[config.mk]
export PLATFORM = ihp-sg13g2
export DESIGN_NAME = seq_shift_register_flat
export DESIGN_NICKNAME = d
export VERILOG_FILES = /design/src/rtl/seq_shift_register_pkg.sv /design/src/rtl/seq_shift_register_if.sv /design/src/rtl/seq_shift_register_step.sv /design/src/rtl/seq_shift_register.sv /design/src/flat_wrapper.sv
export SDC_FILE = /design/constraint.sdc
export NUM_CORES = 1
export LEC_CHECK = 0
export BUFFER_PORTS_ARGS = -buffer_cell sg13g2_buf_2
export CAP_MARGIN = 10
export CORE_UTILIZATION = 27
export DETAILED_ROUTE_END_ITERATION = 7
export GPL_ROUTABILITY_DRIVEN = 0
export PLACE_DENSITY_LB_ADDON = 0.1
export SYNTH_ARGS = -nofsm -noshare
export SYNTH_HDL_FRONTEND = slang
export SYNTH_HIERARCHICAL = 1
export SYNTH_SLANG_ARGS = --single-unit
export TNS_END_PERCENT = 100
[constraint.sdc]
create_clock -name clock -period 3.6 [get_ports clock]
set_clock_uncertainty 0.2 [all_clocks]
set_input_delay 0.54 -clock clock [delete_from_list [all_inputs] [get_ports clock]]
set_output_delay 0.54 -clock clock [all_outputs]
set_load 0.05 [all_outputs]
[src/rtl/seq_shift_register_pkg.sv]
// Shared types for the sequenced shift register: shift modes, FSM states
// and the reserved-mode decoder.
package seq_shift_pkg;

    typedef enum logic [2:0] {
        MODE_ROR = 3'd0,
        MODE_ROL = 3'd1,
        MODE_LSR = 3'd2,
        MODE_LSL = 3'd3,
        MODE_ASR = 3'd4
    } mode_t;

    typedef enum logic [1:0] {
        IDLE  = 2'd0,
        SHIFT = 2'd1,
        DONE  = 2'd2
    } state_t;

    // Codes 5..7 have no shift behaviour; a start with one of them completes at once.
    function automatic logic is_reserved(input logic [2:0] mode);
        return (mode > 3'd4);
    endfunction

endpackage

[src/rtl/seq_shift_register_if.sv]
// Request/status bundle between a controller (master) and the shift register (slave).
interface seq_shift_register_if #(
    parameter int WIDTH = 8,
    parameter int AMT_W = 4
);
    logic             load;
    logic [WIDTH-1:0] data_in;
    logic             start;
    logic [2:0]       mode;
    logic [AMT_W-1:0] amount;
    logic [WIDTH-1:0] q;
    logic             shift_out;
    logic             busy;
    logic             done;

    modport master (
        output load, data_in, start, mode, amount,
        input  q, shift_out, busy, done
    );

    modport slave (
        input  load, data_in, start, mode, amount,
        output q, shift_out, busy, done
    );
endinterface

[src/rtl/seq_shift_register_step.sv]
// Combinational single-position step: given the current word and mode,
// produces the word after one shift/rotate and the bit pushed out.
module shift_step_unit
    import seq_shift_pkg::*;
#(
    parameter int WIDTH = 8
) (
    input  logic [WIDTH-1:0] q_i,
    input  mode_t            mode_r_i,
    output logic [WIDTH-1:0] q_next_o,
    output logic             out_o
);

    always_comb begin
        q_next_o = q_i;
        out_o    = 1'b0;
        case (mode_r_i)
            MODE_ROR: begin
                q_next_o = {q_i[0], q_i[WIDTH-1:1]};
                out_o    = q_i[0];
            end
            MODE_ROL: begin
                q_next_o = {q_i[WIDTH-2:0], q_i[WIDTH-1]};
                out_o    = q_i[WIDTH-1];
            end
            MODE_LSR: begin
                q_next_o = {1'b0, q_i[WIDTH-1:1]};
                out_o    = q_i[0];
            end
            MODE_LSL: begin
                q_next_o = {q_i[WIDTH-2:0], 1'b0};
                out_o    = q_i[WIDTH-1];
            end
            MODE_ASR: begin
                q_next_o = {q_i[WIDTH-1], q_i[WIDTH-1:1]};
                out_o    = q_i[0];
            end
            default: begin
                q_next_o = q_i;
                out_o    = 1'b0;
            end
        endcase
    end

endmodule

[src/rtl/seq_shift_register.sv]
// Multi-mode shift/rotate register that walks a requested distance one bit
// per clock, with parallel load/abort and a busy/done handshake.
module seq_shift_register
    import seq_shift_pkg::*;
#(
    parameter int WIDTH = 8,
    parameter int AMT_W = 4
) (
    input  logic               clock,
    input  logic               reset,
    seq_shift_register_if.slave bus
);

    state_t           state_q, state_d;
    logic [WIDTH-1:0] word_q, word_d;
    logic             shiftOut_q, shiftOut_d;
    logic [AMT_W-1:0] count_q, count_d;
    mode_t            modeR_q, modeR_d;
    logic [WIDTH-1:0] stepWord;
    logic             stepOut;
    logic             busy;
    logic             done;

    shift_step_unit #(
        .WIDTH(WIDTH)
    ) stepUnit (
        .q_i      (word_q),
        .mode_r_i (modeR_q),
        .q_next_o (stepWord),
        .out_o    (stepOut)
    );

    always_ff @(posedge clock) begin
        if (reset) begin
            state_q    <= IDLE;
            word_q     <= '0;
            shiftOut_q <= 1'b0;
            count_q    <= '0;
            modeR_q    <= MODE_ROR;
        end else begin
            state_q    <= state_d;
            word_q     <= word_d;
            shiftOut_q <= shiftOut_d;
            count_q    <= count_d;
            modeR_q    <= modeR_d;
        end
    end

    // Load wins over start in IDLE and aborts a shift in progress; DONE ignores both.
    always_comb begin
        state_d    = state_q;
        word_d     = word_q;
        shiftOut_d = shiftOut_q;
        count_d    = count_q;
        modeR_d    = modeR_q;
        case (state_q)
            IDLE: begin
                if (bus.load) begin
                    word_d     = bus.data_in;
                    shiftOut_d = 1'b0;
                end else if (bus.start) begin
                    if ((bus.amount == '0) || is_reserved(bus.mode)) begin
                        state_d = DONE;
                    end else begin
                        modeR_d = mode_t'(bus.mode);
                        count_d = bus.amount;
                        state_d = SHIFT;
                    end
                end
            end
            SHIFT: begin
                if (bus.load) begin
                    word_d     = bus.data_in;
                    shiftOut_d = 1'b0;
                    state_d    = IDLE;
                end else begin
                    word_d     = stepWord;
                    shiftOut_d = stepOut;
                    count_d    = count_q - AMT_W'(1);
                    if (count_q == AMT_W'(1)) begin
                        state_d = DONE;
                    end
                end
            end
            DONE: begin
                state_d = IDLE;
            end
            default: begin
                state_d = IDLE;
            end
        endcase
    end

    always_comb begin
        busy = (state_q != IDLE);
        done = (state_q == DONE);
    end

    assign bus.q         = word_q;
    assign bus.shift_out = shiftOut_q;
    assign bus.busy      = busy;
    assign bus.done      = done;

endmodule

[src/flat_wrapper.sv]
// flat-port wrapper written by rule: the top's interface ports become plain ports
module seq_shift_register_flat import seq_shift_pkg::*;
#(
    parameter int WIDTH = 8,
    parameter int AMT_W = 4
)
  (clock, reset, bus_load, bus_data_in, bus_start, bus_mode, bus_amount, bus_q, bus_shift_out, bus_busy, bus_done);
  seq_shift_register_if #(.WIDTH(WIDTH), .AMT_W(AMT_W)) bus_i ();
  input  logic clock;
  input  logic reset;
  input wire logic [$bits(bus_i.load)-1:0] bus_load;
  input wire logic [$bits(bus_i.data_in)-1:0] bus_data_in;
  input wire logic [$bits(bus_i.start)-1:0] bus_start;
  input wire logic [$bits(bus_i.mode)-1:0] bus_mode;
  input wire logic [$bits(bus_i.amount)-1:0] bus_amount;
  output wire logic [$bits(bus_i.q)-1:0] bus_q;
  output wire logic [$bits(bus_i.shift_out)-1:0] bus_shift_out;
  output wire logic [$bits(bus_i.busy)-1:0] bus_busy;
  output wire logic [$bits(bus_i.done)-1:0] bus_done;
  assign bus_i.load = bus_load;
  assign bus_i.data_in = bus_data_in;
  assign bus_i.start = bus_start;
  assign bus_i.mode = bus_mode;
  assign bus_i.amount = bus_amount;
  assign bus_q = bus_i.q;
  assign bus_shift_out = bus_i.shift_out;
  assign bus_busy = bus_i.busy;
  assign bus_done = bus_i.done;
  seq_shift_register #(.WIDTH(WIDTH), .AMT_W(AMT_W)) u_core (.clock(clock), .reset(reset), .bus(bus_i));
endmodule
[Word level (Yosys, flattened, before mapping)]
Cells that the tools add are included.
Word-level totals
  register bits after elaboration: 18
  bits of input ports: 19
  output and inout bits: 11
  logic and storage cells: 59
Cells by class
  $add $sub $neg: 1
  $lt $le $gt $ge: 1
  eq/ne operators: 16
  multiplexer cells: 19
  bitwise gates (word level): 2
  reductions and logical operators: 14
Operators with widths (count)
  case mux 8 bit (5 select lines): 1
  two-way mux 4 bit: 4
  two-way mux 8 bit: 2
  case mux 8 bit (2 select lines): 1
  two-way mux 2 bit: 5
  != test 2 bit, second input constant: 5
  case mux 4 bit (2 select lines): 1
  AND reduction 4 bit: 2
  != test 7 bit, second input constant: 1
  == test 3 x 2 -> 1 bit, second input constant: 2
  != test 6 bit, second input constant: 1
  AND reduction 3 bit: 2
  AND reduction 5 bit: 1
  == test 4 x 1 -> 1 bit, second input constant: 1
  logical NOT 4 bit: 1
  case mux 1 bit (2 select lines): 2
  case mux 2 bit (2 select lines): 1
  nonzero test 2 bit: 2
  subtractor 4 x 1 -> 4 bit, second input constant: 1
  == test 3 x 1 -> 1 bit, second input constant: 1
  == test 3 bit, second input constant: 1
  greater-than comparator 3 bit, second input constant: 1
  logical NOT 3 bit: 1
  != test 3 x 2 -> 1 bit, second input constant: 1
  other kinds (10): 12

[Depth between registers and ports, before layout]
Gate-level depths: netlist of the first run.
  depth after elaboration: 6
  depth in mapped cells: 7
  gate-level depth less buffers: 6

[Hierarchy]
The synthesis of the first run kept the hierarchy.
By module, submodules not included
  seq_shift_register: instances 1, cells each 131, area each 1937.7 um^2, seq. area each 881.8 um^2
  shift_step_unit: instances 1, cells each 41, area each 426.3 um^2, seq. area each 0.0 um^2

[Worst setup path before layout of the first run]
No wires, ideal clock.
  path kind: in2reg
  from: input port bus_mode[0]
  to: register u_core.count_q[2]
  library setup time: 0.117 ns
  arrival: 1.144 ns
  data required time: 3.283 ns
  slack: 2.139 ns
  stages on the path: 4
  buffers on the path: 0
  cell sequence: o21ai_1 > nand4_1 > a21oi_1 > a21o_1
Between the ends
  cells in the longest elaborated chain, start to end: 4
Ends and longest elaborated chain
  start: declaration: line flat_wrapper.sv:14  | input wire logic [$bits(bus_i.mode)-1:0] bus_mode;
  greater-than comparator 3 bit: line seq_shift_register_pkg.sv:21  | return (mode > 3'd4);
  logical OR 1 bit: line seq_shift_register.sv:62  | if ((bus.amount == '0) || is_reserved(bus.mode)) begin
  != test 2 bit (no source line)
  AND reduction 5 bit (no source line)
  end signal: assignment: line seq_shift_register.sv:44  | count_q <= count_d;
  end: declaration: line seq_shift_register.sv:17  | logic [AMT_W-1:0] count_q, count_d;
No other way between the ends.
A chain may end at the register's enable or synchronous reset.

[Final worst setup path of the first run]
  from: register u_core.state_q[0]
  to: output port bus_busy
Between the ends
  cells in the longest elaborated chain, start to end: 1
Ends and longest elaborated chain
  start: declaration: line seq_shift_register.sv:14  | state_t state_q, state_d;
  start signal: assignment: line seq_shift_register.sv:41  | state_q <= state_d;
  nonzero test 2 bit: line seq_shift_register.sv:95  | busy = (state_q != IDLE);
  end: declaration: line flat_wrapper.sv:18  | output wire logic [$bits(bus_i.busy)-1:0] bus_busy;
No other way between the ends.

==> impl_metrics.py, run 1 <==
metrics = {
    "outcome": {
        "outcome": "complete, no violations",
    },
    "die": {
        "rows": 24,
        "io_pins": 30,
        "floorplan.tapcells": 0,
        "dieArea_um2": 16530,
        "die-width_um": 128.6,
        "core_region_area_um2": 8448,
        "die_y_um": 128.6,
        "floorplan.initialDensity_pct": 27.99,
    },
    "yosys": {
        "post_synth_mux_area_share_pct": 4.758,
        "seq_area_frac_synth_pct": 37.30,
        "post_synth_inst_count": 172,
        "compound_gate_fraction_of_synth_area_pct": 18.95,
        "syn_area_per_cell_um2": 13.75,
        "synth_simple_gate_area_share_pct": 31.62,
        "synthesis.area_um2": 2364,
        "synth-seq-cells": 18,
        "synth_comb_area_leader": "simple AND/OR/NAND/NOR gates",
        "xor_and_xnor_fraction_of_the_mapped_netlist_area_pct": 0,
        "synth_warnings": 5,
        "synth_unique_cells": 28,
    },
    "final_layout": {
        "fillCellCount": 602,
        "antenna_cells_inserted": 0,
        "finalCoreUtilization_pct": 33.29,
        "finalNetCount": 246,
        "areaGrowthSynthToFinish_pct": 18.96,
        "drive_gt1_share_pct": 16.74,
        "final_cell_count_no_fill": 227,
    },
    "clock_tree": {
        "h-tree-depth": 2,
        "clkLatencyLatePin_ns": 0.19,
        "postCtsResizedCells": 0,
        "clk_path_buf_depth": 2,
        "cts_tree": "built",
        "clock_tree.root_cell": "sg13g2_buf_4",
        "cts_setup_buffers": 0,
        "clock_sinks": 18,
        "cts_buffers": 5,
        "ctsHoldBuffers": 0,
        "clkSlewWorstSetupHoldPaths_ns": 0.04,
    },
    "drt": {
        "drtAntennaViolNets": 0,
        "drt_pre_antenna_iters": 4,
        "route.layer.metal2.wl_um": 2771,
        "metal4WireLength_um": 181,
        "metal3WireLength_um": 2268,
        "postRouteWirelength_um": 5220,
        "route.detailed.drc": 0,
        "num_vias": 1362,
        "drt_iter0_drc": 96,
        "avgViaCountPerCell": 6.000,
        "average_wire_per_standard_cell_um": 23.00,
    },
    "grt": {
        "grt_pass1_vias": 1405,
        "maximum_number_of_pins_on_one_net_before_global_route_repair": 9,
        "initial_antenna_violation_count": 0,
        "grt_pass1_wl_um": 8352,
        "global_route.overflow_total": 0,
        "grt_usage_pct": 4.585,
    },
    "timing": {
        "finalCriticalPeriod_ns": 1.596,
        "timing.slew.headroom_pct": 88.65,
        "final-setup-viol-count": 0,
        "timing_worst_slew_pin_value_ns": 0.2846,
        "setup_total_negative_slack_ns": 0,
        "post-route-period-util_pct": 44.33,
        "unrepaired_setup_endpoints_after_global_routing": "false",
        "final-max-slew-violation-count": 0,
        "fanout_violations": 0,
        "number_of_failing_hold_endpoints_at_the_final_stage": 0,
        "max_clock_freq_ghz": 0.6266,
    },
    "place": {
        "placed_cells": 220,
        "numPortBuffers": 29,
        "place_hpwl_um": 4139,
    },
    "min_path": {
        "worst_hold_path_type": "register to register",
    },
    "setup_path": {
        "data_arrival_time_of_the_worst_path_ns": 0.86,
        "critPathLaunchType": "register",
        "critPathRequiredTime_ns": 2.86,
        "ff2ff_setup_slack_ns": 2.09,
        "cp_capture_type": "output pin",
        "critical_path.max_fanout": 6,
        "worstSetupPathType": "register to output pin",
    },
    "power_and_ir_drop": {
        "power_uw": 502.6,
        "vdd_drop_max_mv": 1.577,
        "power_density_relative_to_cell_area_nw_per_um2": 178.7,
        "leakagePower_nw": 354.4,
    },
    "flow_run": {
        "cap_viol_max_count": 0,
    },
}
[synth_stat cells (all sizes together)]
cell type / count / share of area (%)
inv: 12 / 2.8
tiehi: 1 / 0.31
and4: 1 / 0.61
a221oi: 9 / 5.5
nor3: 9 / 3.5
and2: 2 / 0.77
mux2: 6 / 4.8
nand2: 17 / 5.2
a21oi: 10 / 4.1
nand4: 2 / 0.92
and3: 8 / 4.3
nand3: 9 / 3.5
nand2b: 6 / 2.5
a21o: 2 / 1.1
o21ai: 18 / 6.9
a22oi: 3 / 1.4
nor4: 3 / 1.4
nor2b: 5 / 1.9
buf: 9 / 4.3
or4: 1 / 0.61
nor2: 21 / 6.4
dfrbpq: 18 / 37
[registers in the layout, summed over array words and instances (netlist names)]
name                  count
u_core/bus.shift_out      1
u_core/state_q            2
u_core/modeR_q            3
u_core/bus.q              8
u_core/count_q            4
[power breakdown]
group          total (mW)  internal (mW)  switching [mW]
Sequential          0.298          0.288          0.0105
Combinational       0.100         0.0393          0.0611
Clock               0.104         0.0528          0.0510
Total               0.503          0.380           0.123
[worst paths after layout]
path	start	end	depth (start not counted)
max	u_core/state_q[0]	bus_busy	3
min	u_core/bus.shift_out	u_core/bus.shift_out	2
max reg2reg	u_core/modeR_q[2]	u_core/bus.q[4]	7
min reg2reg	u_core/bus.shift_out	u_core/bus.shift_out	2
[cells in the final DEF (no fill, tap or decap), drive strengths merged, types with 3 or more instances in the layout]
cell type	count
a22oi	3
nand2b	6
mux2	6
tiehi	18
nor2b	5
a221oi	9
inv	14
o21ai	18
buf	45
nor4	3
a21oi	10
nor2	21
dfrbpq	18
and3	8
nand3	9
nand2	17
nor3	9
[critical path, cell delays in order (launching register included)]
cell	delay (ns)
sg13g2_dfrbpq_1	0.22
sg13g2_nor2_1	0.23
sg13g2_inv_1	0.07
sg13g2_buf_2	0.15
[cell type report]
class	instances	area, um2	share of cell area [%]
clock buffer	5	72.58	2.581
inverter	12	65.32	2.323
tie	18	130.6	4.645
timing repair buffer	40	342.9	12.19
sequential	18	881.8	31.35
clock inverter	2	10.89	0.3871
multi-input combinational	132	1308	46.52
[metal layers]
metal / global-route usage, % / part of all wire, % / up-vias
Metal1: - / - / 716
Metal2: 11.43 / 53 / 613
Metal3: 7.308 / 43 / 33
Metal4: 0.08658 / 3.5 / 0
Metal5: 0 / 0 / -
[metrics by stage]
stage                     instance area [um2]  hold slack, ns  worst slack (ns)
after floorplan                          2488         0.08820             2.139
after global placement                   2729          0.1204             1.897
after detailed placement                 2729          0.1145             1.862
after CTS                                2812          0.1275             2.005
after global routing                     2812          0.1419             1.923
final                                    2812          0.1264             2.004
[cell families (layout without fill, tap and decap cells)]
family	count (synthesis)	in the layout
compound gates	42	42
buf+inv	21	59
flops	18	18
mux	6	6
other cells	1	18
simple gates	84	84
Note: power is estimated with default switching activity, not from simulation.
==> run 2, diff against run 1 <==
ABC_AREA = 1   (was unset)
clock period = 1.5 ns   (was 3.6 ns; I/O delays follow)
==> impl_metrics.py, run 2 <==
metrics = {
    "timing": {
        "number_of_failing_hold_endpoints_at_the_final_stage": 0,
        "post-route-period-util_pct": 84.21,
        "fanout_violations": 0,
        "holdWs_ns": 0.04769,
        "max_clock_freq_ghz": 0.7917,
        "timing.slew.headroom_pct": 89.28,
        "finalCriticalPeriod_ns": 1.263,
        "final-max-slew-violation-count": 0,
        "unrepaired_setup_endpoints_after_global_routing": "false",
        "final-setup-viol-count": 0,
        "setup_total_negative_slack_ns": 0,
        "postLayoutSetupSlackWorst_ns": 0.2368,
        "timing_worst_slew_pin_value_ns": 0.2688,
    },
    "grt": {
        "grt_pass1_vias": 1246,
        "grt_usage_pct": 4.276,
        "maximum_number_of_pins_on_one_net_before_global_route_repair": 9,
        "initial_antenna_violation_count": 0,
        "global_route.overflow_total": 0,
        "grt_pass1_wl_um": 7344,
    },
    "die": {
        "core_region_area_um2": 7845,
        "floorplan.initialDensity_pct": 28.26,
        "die-width_um": 125.6,
        "floorplan.tapcells": 0,
        "dieArea_um2": 15780,
        "io_pins": 30,
        "die_y_um": 125.6,
        "rows": 23,
    },
    "setup_path": {
        "cp_capture_type": "register",
        "timing.critical_path.cells": "dlygate4sd3_1 > buf_2 > inv_1 > buf_2 > o21ai_1 > a21oi_1",
        "slowest_stage": "sg13g2_dlygate4sd3_1",
        "data_arrival_time_of_the_worst_path_ns": 1.12,
        "critPathLaunchType": "input pin",
        "cp_common_cell": "sg13g2_buf_2",
        "critPathRequiredTime_ns": 1.36,
        "worstSetupPathType": "input pin to register",
        "critical_path.max_fanout": 8,
        "crit_path_max_incr_delay_ns": 0.36,
    },
    "final_layout": {
        "fillCellCount": 573,
        "areaGrowthSynthToFinish_pct": 23.24,
        "antenna_cells_inserted": 0,
        "commonest_cells_after_routing_fill_and_taps_aside": "sg13g2_nand2_1 (49), sg13g2_buf_2 (30), sg13g2_nand3_1 (23)",
        "final_cell_count_no_fill": 238,
        "drive_gt1_share_pct": 21.43,
        "layout_commonest_cell": "sg13g2_nand2_1",
        "finalNetCount": 257,
        "largest_register_ff_count": 8,
    },
    "clock_tree": {
        "cts_setup_buffers": 0,
        "clkSlewWorstSetupHoldPaths_ns": 0.04,
        "clkLatencyLatePin_ns": 0.19,
        "clk_path_buf_depth": 2,
        "cts_buffers": 5,
        "clock_tree.root_cell": "sg13g2_buf_4",
        "h-tree-depth": 2,
        "cts_tree": "built",
        "postCtsResizedCells": 0,
        "clock_sinks": 18,
    },
    "drt": {
        "postRouteWirelength_um": 4607,
        "metal3WireLength_um": 2239,
        "route.layer.metal2.wl_um": 2353,
        "metal4WireLength_um": 15,
        "highest-signal-layer": "Metal4",
        "average_wire_per_standard_cell_um": 19.36,
        "avgViaCountPerCell": 5.118,
        "route.detailed.drc": 0,
        "drt_pre_antenna_iters": 3,
        "drtAntennaViolNets": 0,
        "drt_iter0_drc": 51,
        "num_vias": 1218,
    },
    "yosys": {
        "syn_area_per_cell_um2": 12.39,
        "synth_largest_type_area_fraction_pct": 39.77,
        "post_synth_inst_count": 179,
        "synth_flop_cell": "sg13g2_dfrbpq_1",
        "synthesis.area_um2": 2217,
        "synth_warnings": 5,
        "yosys.area.top_type": "sg13g2_dfrbpq_1",
        "synth_unique_cells": 21,
        "yosys-top-cells-count": "sg13g2_nand2_1 (49), sg13g2_nand3_1 (23), sg13g2_a21oi_1 (22)",
        "synth-seq-cells": 18,
        "seq_area_frac_synth_pct": 39.77,
        "ys_top_cells_by_area": "sg13g2_dfrbpq_1 (40%), sg13g2_nand2_1 (16%), sg13g2_nand3_1 (9.4%)",
        "yosys.cell_count.top_type": "sg13g2_nand2_1",
    },
    "min_path": {
        "worst_hold_path_type": "input pin to register",
    },
    "place": {
        "placed_cells": 230,
        "numPortBuffers": 29,
        "dpl_worst_slack_ns": 0.2171,
        "place_hpwl_um": 3712,
    },
    "power_and_ir_drop": {
        "leakagePower_nw": 318.4,
        "power_mw": 1.151,
        "power_density_relative_to_cell_area_nw_per_um2": 421.3,
        "vdd_drop_max_mv": 2.277,
    },
    "flow_run": {
        "cap_viol_max_count": 0,
    },
    "outcome": {
        "outcome": "complete, no violations",
    },
}
run 2: cell count changes after synthesis, moves of 4 or more:
cell,before,now
sg13g2_nor3_1,9,1
sg13g2_mux2_1,4,0
sg13g2_nor2_2,0,7
sg13g2_o21ai_1,18,11
sg13g2_nand3_1,9,23
sg13g2_inv_2,0,4
sg13g2_and3_1,8,0
sg13g2_a221oi_1,9,0
sg13g2_nand2_1,17,49
sg13g2_a21oi_1,9,22
run 2: power breakdown:
part | internal [mW] | switching (mW)
clock | 0.126 | 0.112
combinational | 0.0695 | 0.126
sequential | 0.691 | 0.0256
run 2: kinds of logic after synthesis:
logic type             after synthesis  share of synthesized area, %
AOI/OAI and AO/OA                   35                         14.65
other                                1                        0.3273
buffers and inverters               17                         5.728
and+or+nand+nor                    108                         39.53
DFF                                 18                         39.77
run 2: critical path: cells and delay by family:
family                 cells  cell delay, ns
buffers and inverters      4            0.75
AO/OA/AOI/OAI              2            0.15
run 2: cell type report:
class | instances | area (um2) | area share [%]
multi-input cells | 143 | 1201 | 43.96
inverters | 14 | 96.16 | 3.519
clock inverters | 2 | 10.89 | 0.3984
flip-flops and latches | 18 | 881.8 | 32.27
clock buffers | 5 | 72.58 | 2.656
tie cells | 18 | 130.6 | 4.781
repair buffers | 38 | 339.3 | 12.42
run 2: path summary, 6_finish.rpt:
path	startpoint	end	slack (ns)	cells after the start
max	reset	u_core/bus.q[7]	0.24	6
min reg2reg	u_core/bus.shift_out	u_core/bus.shift_out	0.13	2
min	bus_data_in[4]	u_core/bus.q[4]	0.05	3
max reg2reg	u_core/state_q[1]	u_core/modeR_q[2]	0.28	6
run 2: metrics by stage:
stage | cell area (um2) | utilization [%]
finish | 2732 | 34.83
global route | 2732 | 34.83
CTS | 2732 | 34.83
detailed placement | 2633 | 33.56
global placement | 2633 | 33.56
floorplan | 2341 | -
run 2: layer usage:
metal / up-vias / global-route usage [%]
Metal1: 703 / -
Metal4: 0 / 0
Metal5: - / 0
Metal3: 4 / 7.328
Metal2: 511 / 10.08
run 2: timing repair:
item,4_1_cts,5_1_grt
endpoints found under the setup margin,0,0
endpoints found under the hold margin,3,0
hold buffers,1,0
==> run 3, diff against run 2 <==
ABC_AREA = 0   (was 1)
clock period = 1.29 ns   (was 1.5 ns; I/O delays follow)
==> impl_metrics.py, run 3 (same netlist as run 1, synthesis figures left out) <==
metrics = {
    "timing": {
        "fanout_violations": 0,
        "final-setup-viol-count": 0,
        "final-max-slew-violation-count": 0,
        "holdWs_ns": 0.04461,
        "timing.slew.headroom_pct": 91.93,
        "post-route-period-util_pct": 96.01,
        "setup_total_negative_slack_ns": 0,
        "finalCriticalPeriod_ns": 1.239,
        "max_clock_freq_ghz": 0.8074,
        "number_of_failing_hold_endpoints_at_the_final_stage": 0,
        "unrepaired_setup_endpoints_after_global_routing": "true",
        "timing_worst_slew_pin_value_ns": 0.2024,
    },
    "clock_tree": {
        "clkLatencyLatePin_ns": 0.19,
        "clock_tree.root_cell": "sg13g2_buf_4",
        "cts_tree": "built",
        "clk_path_buf_depth": 2,
        "clock_sinks": 18,
        "clkSlewWorstSetupHoldPaths_ns": 0.04,
        "cts_buffers": 5,
        "h-tree-depth": 2,
    },
    "die": {
        "floorplan.tapcells": 0,
        "dieArea_um2": 16530,
        "io_pins": 30,
        "core_region_area_um2": 8448,
        "rows": 24,
        "die_y_um": 128.6,
        "floorplan.initialDensity_pct": 27.99,
        "die-width_um": 128.6,
    },
    "drt": {
        "average_wire_per_standard_cell_um": 22.74,
        "metal3WireLength_um": 2367,
        "drtAntennaViolNets": 0,
        "avgViaCountPerCell": 5.704,
        "drt_pre_antenna_iters": 4,
        "metal4WireLength_um": 228,
        "postRouteWirelength_um": 5754,
        "num_vias": 1443,
        "route.detailed.drc": 0,
        "drt_iter0_drc": 100,
        "route.layer.metal2.wl_um": 3158,
    },
    "final_layout": {
        "layout_commonest_cell": "sg13g2_buf_2",
        "drive_gt1_share_pct": 21.74,
        "stdcell_area_um2": 3103,
        "largest_register_ff_count": 8,
        "finalNetCount": 272,
        "commonest_cells_after_routing_fill_and_taps_aside": "sg13g2_buf_2 (34), sg13g2_buf_1 (27), sg13g2_nor2_1 (19)",
        "antenna_cells_inserted": 0,
        "finalCoreUtilization_pct": 36.73,
        "areaGrowthSynthToFinish_pct": 31.24,
    },
    "setup_path": {
        "critical_path.reg2reg.startpoint": "u_core/modeR_q[2]",
        "critPathRequiredTime_ns": 1.15,
        "critical_path.max_fanout": 6,
        "worstSetupPathType": "register to register",
        "reg2reg_to": "u_core/bus.q[4]",
        "ff2ff_setup_slack_ns": 0.05,
        "cp_capture_type": "register",
        "reg2regPathDepth": 6,
        "critPathLaunchType": "register",
        "data_arrival_time_of_the_worst_path_ns": 1.10,
    },
    "min_path": {
        "worst_hold_depth": 4,
        "hold-path-endpoint": "u_core/modeR_q[1]",
        "worst_hold_path_type": "input pin to register",
        "hp-start": "bus_mode[1]",
    },
    "grt": {
        "grt_usage_pct": 4.930,
        "maximum_number_of_pins_on_one_net_before_global_route_repair": 9,
        "global_route.overflow_total": 0,
        "initial_antenna_violation_count": 0,
        "grt_pass1_wl_um": 8942,
        "grt_pass1_vias": 1481,
    },
    "place": {
        "numPortBuffers": 29,
        "place_hpwl_um": 4562,
        "post_dp_cell_area_um2": 2921,
    },
    "power_and_ir_drop": {
        "power_density_relative_to_cell_area_nw_per_um2": 464.4,
        "leakagePower_nw": 341.0,
        "vdd_drop_max_mv": 2.336,
    },
    "outcome": {
        "outcome": "complete, no violations",
    },
    "flow_run": {
        "cap_viol_max_count": 0,
    },
}
[run 3: cell types whose count changed in the layout (fill, tap and decap cells not counted), moves of 5 or more]
| cell | delta |
|---|---|
| sg13g2_nor3_1 | +7 |
| sg13g2_a221oi_1 | +9 |
| sg13g2_o21ai_1 | +7 |
| sg13g2_nor2_2 | -5 |
| sg13g2_nand3_1 | -14 |
| sg13g2_buf_1 | +20 |
| sg13g2_nand2_1 | -33 |
| sg13g2_and3_1 | +8 |
| sg13g2_a21oi_1 | -14 |
[run 3: timing repair]
action / CTS / global route
setup buffers: 0 / 3
endpoints found under the hold margin: 3 / 0
setup endpoints to repair: 3 / 11
resized for setup: 3 / 8
hold buffers: 2 / 0
pin swaps: 0 / 4
[run 3: area by class of cell]
type                    count  area, um2
clock buffers               5      72.58
multi-input cells         132       1339
inverters                  12      65.32
tie cells                  18      130.6
repair buffers             66      598.8
fillers                   585       5345
clock inverters             2      10.89
flip-flops and latches     18      885.4
[run 3: per-layer routing]
layer / up-vias / share of wire (%) / global-route usage, %
Metal1: 770 / - / -
Metal2: 633 / 55 / 12.50
Metal3: 40 / 41 / 7.419
Metal4: 0 / 4.0 / 0.4618
Metal5: - / 0 / 0
[run 3: worst max-delay path: stages (launching register included)]
cell	delay (ns)
sg13g2_dfrbpq_2	0.23
sg13g2_buf_8	0.09
sg13g2_mux2_2	0.17
sg13g2_a221oi_1	0.14
sg13g2_nand3_1	0.11
sg13g2_and3_1	0.12
sg13g2_nor3_2	0.06
[run 3: where the power goes]
group | internal (mW) | total, mW | switching (mW)
combinational | 0.137 | 0.323 | 0.186
clock | 0.147 | 0.289 | 0.141
sequential | 0.803 | 0.829 | 0.0256
[run 3: worst max-delay path by stage]
stage | slack (ns) | from | end | cells past startpoint
after global routing | -0.02 | u_core/modeR_q[2] | u_core/bus.q[4] | 6
final | 0.05 | u_core/modeR_q[2] | u_core/bus.q[4] | 6
after detailed placement | -0.005 | u_core/modeR_q[2] | u_core/bus.q[0] | 7
after floorplan | 0.04 | u_core/bus.q[3] | u_core/bus.q[4] | 6
after global placement | 0.003 | u_core/modeR_q[2] | u_core/bus.q[4] | 6
after CTS | 0.03 | u_core/state_q[0] | u_core/bus.q[0] | 5
[run 3: through the flow]
stage          total power, mW  cells  setup WS (ns)
3_3_place_gp             1.144    242       0.003362
3_5_place_dp             1.147    242      -0.004530
2_1_floorplan            1.038    189        0.04323
5_1_grt                  1.523    253       -0.01961
4_1_cts                  1.454    251        0.03352
6_report                 1.441    253        0.05142
